## src/rtl/keccak_absorb_loader.sv

```systemverilog
// Keccak absorb front end: parses a 64-bit header, packs message words into a
// rate-sized block, applies the pad10*1 domain padding and hands blocks downstream.
module keccak_absorb_loader #(
  parameter int W        = 64,
  parameter int RATE_MAX = 1344
) (
  input  logic                clk,
  input  logic                rst,
  input  logic                in_valid,
  output logic                in_ready,
  input  logic [W-1:0]        in_data,
  output logic                blk_valid,
  input  logic                blk_ready,
  output logic [RATE_MAX-1:0] blk_data,
  output logic                blk_last,
  output logic [1:0]          blk_mode,
  output logic [31:0]         out_size,
  output logic                busy
);

  localparam int BPW    = W / 8;
  localparam int NBYTES = RATE_MAX / 8;
  localparam int KW     = $clog2(RATE_MAX / W + 1);
  localparam int NBW    = $clog2(NBYTES + 1);

  typedef enum logic [1:0] {HEADER, ABSORB, PAD, EMIT} state_t;

  state_t          r_state;
  logic            r_in_ready;
  logic            r_blk_valid;
  logic            r_blk_last;
  logic            r_busy;
  logic [1:0]      r_mode;
  logic [31:0]     r_out_size;
  logic [31:0]     r_rem;
  logic [KW-1:0]   r_k;
  logic [NBW-1:0]  r_nbytes;
  logic            r_ended;

  logic            w_in_xfer;
  logic            w_blk_xfer;
  logic            w_hdr_xfer;
  logic            w_hdr_done;
  logic [1:0]      w_hdr_mode;
  logic [27:0]     w_hdr_size;
  logic [31:0]     w_hdr_len;
  logic [31:0]     w_nb;
  logic            w_msg_end;
  logic            w_fill;
  logic [NBW-1:0]  w_rate_bytes;
  logic [7:0]      w_suffix;
  logic [W-1:0]    w_masked;
  logic            w_clear;
  logic            w_wr_en;
  logic            w_pad_en;

  assign w_in_xfer  = in_valid & r_in_ready;
  assign w_blk_xfer = blk_ready & r_blk_valid;
  assign w_hdr_xfer = (r_state == HEADER) & w_in_xfer;

  // Header assembly: one word at W=64, low word then high word at W=32.
  generate
    if (W == 32) begin : g_hdr32
      logic        r_hdr_phase;
      logic [31:0] r_hdr_lo;
      always_ff @(posedge clk or posedge rst) begin
        if (rst) begin
          r_hdr_phase <= 1'b0;
          r_hdr_lo    <= '0;
        end else if (w_hdr_xfer) begin
          r_hdr_phase <= ~r_hdr_phase;
          if (!r_hdr_phase) r_hdr_lo <= in_data[31:0];
        end
      end
      assign w_hdr_done = r_hdr_phase;
      assign w_hdr_mode = in_data[30:29];
      assign w_hdr_size = in_data[27:0];
      assign w_hdr_len  = r_hdr_lo;
    end else begin : g_hdr64
      assign w_hdr_done = 1'b1;
      assign w_hdr_mode = in_data[62:61];
      assign w_hdr_size = in_data[59:32];
      assign w_hdr_len  = in_data[31:0];
    end
  endgenerate

  always_comb begin
    w_rate_bytes = NBW'(168);
    w_suffix     = 8'h1F;
    case (r_mode)
      2'b01:   begin w_rate_bytes = NBW'(136); w_suffix = 8'h1F; end
      2'b10:   begin w_rate_bytes = NBW'(136); w_suffix = 8'h06; end
      2'b11:   begin w_rate_bytes = NBW'(72);  w_suffix = 8'h06; end
      default: begin w_rate_bytes = NBW'(168); w_suffix = 8'h1F; end
    endcase
  end

  assign w_nb      = (r_rem < 32'(BPW)) ? r_rem : 32'(BPW);
  assign w_msg_end = (r_rem == w_nb);
  // Fill is judged in bytes so a short final word never counts as a full block.
  assign w_fill    = ((r_nbytes + NBW'(w_nb)) == w_rate_bytes);

  genvar gi;
  generate
    for (gi = 0; gi < BPW; gi++) begin : g_mask
      assign w_masked[gi*8 +: 8] = (32'(gi) < w_nb) ? in_data[gi*8 +: 8] : 8'h00;
    end
  endgenerate

  assign w_clear  = (w_hdr_xfer & w_hdr_done) | ((r_state == EMIT) & w_blk_xfer);
  assign w_wr_en  = (r_state == ABSORB) & w_in_xfer;
  assign w_pad_en = (r_state == PAD);

  always_ff @(posedge clk or posedge rst) begin
    if (rst) begin
      r_state     <= HEADER;
      r_in_ready  <= 1'b1;
      r_blk_valid <= 1'b0;
      r_blk_last  <= 1'b0;
      r_busy      <= 1'b0;
      r_mode      <= '0;
      r_out_size  <= '0;
      r_rem       <= '0;
      r_k         <= '0;
      r_nbytes    <= '0;
      r_ended     <= 1'b0;
    end else begin
      case (r_state)
        HEADER: begin
          if (w_in_xfer && w_hdr_done) begin
            r_mode     <= w_hdr_mode;
            r_out_size <= {4'b0, w_hdr_size};
            r_rem      <= w_hdr_len;
            r_k        <= '0;
            r_nbytes   <= '0;
            r_ended    <= 1'b0;
            r_busy     <= 1'b1;
            if (w_hdr_len != 32'd0) begin
              r_state <= ABSORB;
            end else begin
              r_state    <= PAD;
              r_in_ready <= 1'b0;
            end
          end
        end
        ABSORB: begin
          if (w_in_xfer) begin
            r_k      <= r_k + KW'(1);
            r_rem    <= r_rem - w_nb;
            r_nbytes <= r_nbytes + NBW'(w_nb);
            if (w_fill) begin
              r_state     <= EMIT;
              r_in_ready  <= 1'b0;
              r_blk_valid <= 1'b1;
              r_blk_last  <= 1'b0;
              r_ended     <= w_msg_end;
            end else if (w_msg_end) begin
              r_state    <= PAD;
              r_in_ready <= 1'b0;
            end
          end
        end
        PAD: begin
          r_state     <= EMIT;
          r_blk_valid <= 1'b1;
          r_blk_last  <= 1'b1;
        end
        EMIT: begin
          if (w_blk_xfer) begin
            r_blk_valid <= 1'b0;
            r_blk_last  <= 1'b0;
            r_k         <= '0;
            r_nbytes    <= '0;
            if (r_blk_last) begin
              r_state    <= HEADER;
              r_in_ready <= 1'b1;
              r_busy     <= 1'b0;
            end else if (r_ended) begin
              // Message ended on a block boundary: an all-padding block follows.
              r_state    <= PAD;
              r_in_ready <= 1'b0;
              r_ended    <= 1'b0;
            end else begin
              r_state    <= ABSORB;
              r_in_ready <= 1'b1;
            end
          end
        end
        default: begin
          r_state    <= HEADER;
          r_in_ready <= 1'b1;
        end
      endcase
    end
  end

  // Each buffer byte is its own register: word write, padding update or clear.
  generate
    for (gi = 0; gi < NBYTES; gi++) begin : g_byte
      localparam int WI = gi / BPW;
      localparam int BI = gi % BPW;
      logic [7:0] r_byte;
      always_ff @(posedge clk or posedge rst) begin
        if (rst) begin
          r_byte <= 8'h00;
        end else if (w_clear) begin
          r_byte <= 8'h00;
        end else if (w_wr_en && (r_k == KW'(WI))) begin
          r_byte <= w_masked[BI*8 +: 8];
        end else if (w_pad_en) begin
          r_byte <= (r_byte ^ ((r_nbytes == NBW'(gi)) ? w_suffix : 8'h00))
                  | ((w_rate_bytes == NBW'(gi + 1)) ? 8'h80 : 8'h00);
        end
      end
      assign blk_data[gi*8 +: 8] = r_byte;
    end
  endgenerate

  assign in_ready  = r_in_ready;
  assign blk_valid = r_blk_valid;
  assign blk_last  = r_blk_last;
  assign blk_mode  = r_mode;
  assign out_size  = r_out_size;
  assign busy      = r_busy;

endmodule

```

## config.mk

```make
export PLATFORM = ihp-sg13g2
export DESIGN_NAME = keccak_absorb_loader
export DESIGN_NICKNAME = d
export VERILOG_FILES = /design/src/rtl/keccak_absorb_loader.sv
export SDC_FILE = /design/constraint.sdc
export NUM_CORES = 2
export LEC_CHECK = 0
export ABC_AREA = 1
export BUFFER_PORTS_ARGS = -buffer_cell sg13g2_buf_2
export CAP_MARGIN = 15
export CORE_MARGIN = 25
export CORE_UTILIZATION = 25
export CTS_CLUSTER_DIAMETER = 80
export DETAILED_ROUTE_END_ITERATION = 7
export GPL_TIMING_DRIVEN = 0
export HOLD_SLACK_MARGIN = 0.12
export SLEW_MARGIN = 20
export SYNTH_ARGS = -nofsm -noshare
export SYNTH_HDL_FRONTEND = slang
export SYNTH_SLANG_ARGS = --single-unit
```

## constraint.sdc

```tcl
create_clock -name clk -period 41.4 [get_ports clk]
set_clock_uncertainty 0.1 [all_clocks]
set_input_delay 10.35 -clock clk [delete_from_list [all_inputs] [get_ports clk]]
set_output_delay 10.35 -clock clk [all_outputs]
set_load 0.1 [all_outputs]
```

==> key figures <==
Status
  – Status: finished with violations
  – Failing checks: max-fanout violations

Drt
  – ANT nets after route: 0
  – DR vias/cell: roughly 7.3
  – DRC Markers: 0
  – Vias: 77100
  – DRT iter0 DRCs: 9894
  – 1st-pass router iterations: 5
  – Final wirelength: 700000 um
  – Average wire per standard cell: around 66 um

GRT
  – GR Overflow Total: 0
  – Largest net degree at the start of global routing: 9
  – Antenna violations before repair: a little under 100
  – GRT Util Overall: 0.146
  – Vias in the first global route: ~71000
  – First-pass GRT wire length: approximately 870000 um

Floorplan
  – N_taps: 0
  – Die width: between 700 and 800 um
  – Core ar.: 512000 um^2
  – Die H: 767 um
  – FP Rows: 189
  – Boundary pin count: 1450
  – Die area: just under 600000 um^2
  – Initial Util: 0.251

Clock tree
  – CTS resizes: 0
  – Longest Clk Path Bufs: 4
  – CTS H-tree depth: 5
  – CTS root buf: buf_16
  – Hold Buf Count CTS: 0
  – Skew-Pair Late Insertion Delay: approximately 0.44 ns
  – CTS Buf Count: 230
  – Postcts setup bufs: 0
  – CTS clk-pin slew, worst paths: 0.03 ns
  – CTS tree: done
  – CTS Sinks: 1426

Layout
  – Fillers: ~34000
  – Final net count: 10500
  – Footprint of the multi-input gates: 50500 um^2
  – Area growth from synthesis to layout: 24.9%
  – Storage element area: 69900 um^2
  – Share of post-route cells with drive strength above 1: 0.186

Yosys
  – Post-synthesis xor/xnor area fraction: 0.0897
  – Most frequent cell after synthesis: dfrbpq_1
  – Compound-Gate Fraction of Synth Area: 0.180
  – Most used DFF post-synth: dfrbpq_1
  – Post-synthesis cell count: 7846
  – Synth Cell Area: 128000 um^2
  – Synth warn: 1
  – Largest family of logic cells by synthesized area: compound AO/OA/AOI/OAI gates
  – Cell variety after synth: 30
  – Synthesized flop and latch total: 1426
  – Mean Syn Cell Area: 16.4 um^2
  – Simple-gate portion of the synthesized area: 0.122
  – Synth area leader: dfrbpq_1
  – Post-synthesis sequential area ratio: 0.544
  – Yosys top cell area share: 0.544
  – Mux cell area share after synthesis: 0.00127
  – Top cells by area, synth: dfrbpq_1, a22oi_1, o21ai_1
  – Synth top cells by count: dfrbpq_1, nor2_1, nand2_1

STA
  – Hold Vio Cnt, Final: 0
  – Rel. slew slack: 0.587
  – Setup violators final: 0
  – Hold Slack: about 0.18 ns
  – Part of the cycle the worst path needs: 0.339
  – Worst-margin pin slew: 1.04 ns
  – Fmax: about 71 MHz
  – Final min period: between 10 and 15 ns
  – Max-fanout violation count: 16
  – Slew Viols, Final: 0
  – RSZ-0062 raised after global routing: false
  – Final setup TNS: 0 ns

Power
  – Switching share of total power: 0.438
  – Leak: roughly 23 uW
  – Net Switching: about 3100 uW
  – Comb power frac: 0.428
  – Seq pwr share: 0.374
  – Pwr/cell area: 43.5 nW/um^2
  – Clk pwr share: 0.198
  – Worst VDD drop: 2.49 mV
  – P_int: 3910 uW

Flow run
  – Maxcap violations: 0

Worst setup path
  – Crit path capture type: flip-flop
  – Worst setup SP type: input pin
  – Worst path arrival time: 14.25 ns
  – Crit path required time: roughly 42 ns
  – Worst setup path category: input pin to flip-flop
  – Worst R2R Path Depth: 20
  – Worst Path Max Fanout: 8

Hold path
  – Min-Delay Path Class: flip-flop to flip-flop
  – Hold path cells: 2

Placement
  – Final HPWL from detailed placement: approximately 600000 um
  – Routability cong.: 0.620
  – Port-buffer cells: 1445
## cell families after synthesis
| kind of cell | after synthesis |
|---|---|
| compound gates | 2383 |
| simple gates | 2092 |
| flops | 1426 |
| buf+inv | 1141 |
| xor+xnor | 794 |
| mux | 9 |
| other cells | 1 |
## power by group through the flow
stage | logic [uW] | registers [uW] | clock network [uW]
after detailed placement | 2960 | 2610 | 0
final | 2990 | 2610 | 1380
after floorplan | 790 | 3930 | 0
after global routing | 3120 | 2630 | 1390
after global placement | 2790 | 2870 | 0
after CTS | 2970 | 2600 | 1340
## final timing paths
kind,startpoint,slack (ns),to
setup / recovery,in_valid,27.36,g_byte[76].r_byte[4]
hold / removal,g_byte[63].r_byte[5],0.18,g_byte[63].r_byte[5]
setup reg to reg,r_rem[10],36.61,g_byte[38].r_byte[4]
hold reg to reg,g_byte[63].r_byte[5],0.18,g_byte[63].r_byte[5]
max in group asynchronous,rst,28.83,g_byte[63].r_byte[4]
min in group asynchronous,rst,10.82,g_byte[63].r_byte[5]
## state kept, by name, summed over array words and instances, names as in the netlist
| signal | cells |
|---|---|
| g_byte.r_byte | 1344 |
| r_rem | 32 |
| out_size | 28 |
| r_nbytes | 8 |
| r_k | 5 |
| blk_mode | 2 |
| r_state | 2 |
| blk_last | 1 |
| blk_valid | 1 |
| busy | 1 |
| in_ready | 1 |
| r_ended | 1 |
## layout by cell type (no fill, tap or decap), drive strengths merged, types with 100 or more instances in the layout
| cell type | n |
|---|---|
| nand2 | 964 |
| a21oi | 746 |
| inv | 388 |
| o21ai | 805 |
| buf | 3379 |
| a22oi | 816 |
| nor2 | 971 |
| dfrbpq | 1426 |
| xor2 | 293 |
| antennanp | 100 |
| xnor2 | 501 |
## area by class of cell
cell class | count | share of cell area
Timing Repair Buffer | 2352 | 0.124
Inverter | 365 | 0.0125
Sequential cell | 1426 | 0.435
Clock buffer | 251 | 0.0705
Multi-Input combinational cell | 5278 | 0.315
Antenna cell | 100 | 0.00339
Clock inverter | 23 | 0.00109
Tie cell | 4 | 0.000181
Buffer | 776 | 0.0378
## layer usage
metal | up-vias | routed length [um] | track usage
Metal4 | 425 | 85800 | 0.0426
Metal1 | 32900 | - | -
Metal2 | 37900 | 284000 | 0.302
Metal3 | 5912 | 322000 | 0.243
Metal5 | - | 8730 | 0.00510
## worst max-delay path: stages
cell	delay, ns
buf_2	0.05
nor2b_1	0.14
nand2_1	0.07
buf_4	0.09
nor2_1	0.05
buf_1	0.26
nor2_1	0.08
inv_1	0.41
buf_2	0.32
buf_1	0.67
nor2_1	0.14
buf_2	0.17
buf_1	0.37
buf_1	0.37
buf_1	0.38
a22oi_1	0.16
a21oi_1	0.09
## metrics by stage
stage / util / std cells / total power [uW] / setup WS (ns) / instance area [um^2]
floorplan: - / 7849 / 4720 / 6.89 / 128000
global placement: 0.277 / 9294 / 5650 / -5.98 / 142000
detailed placement: 0.290 / 10200 / 5570 / 26.70 / 148000
CTS: 0.313 / 10500 / 6910 / 27.33 / 160000
global route: 0.313 / 10500 / 7150 / 27.08 / 160000
finish: 0.314 / 10600 / 6990 / 27.36 / 160000
(Power assumes the default switching activity.)
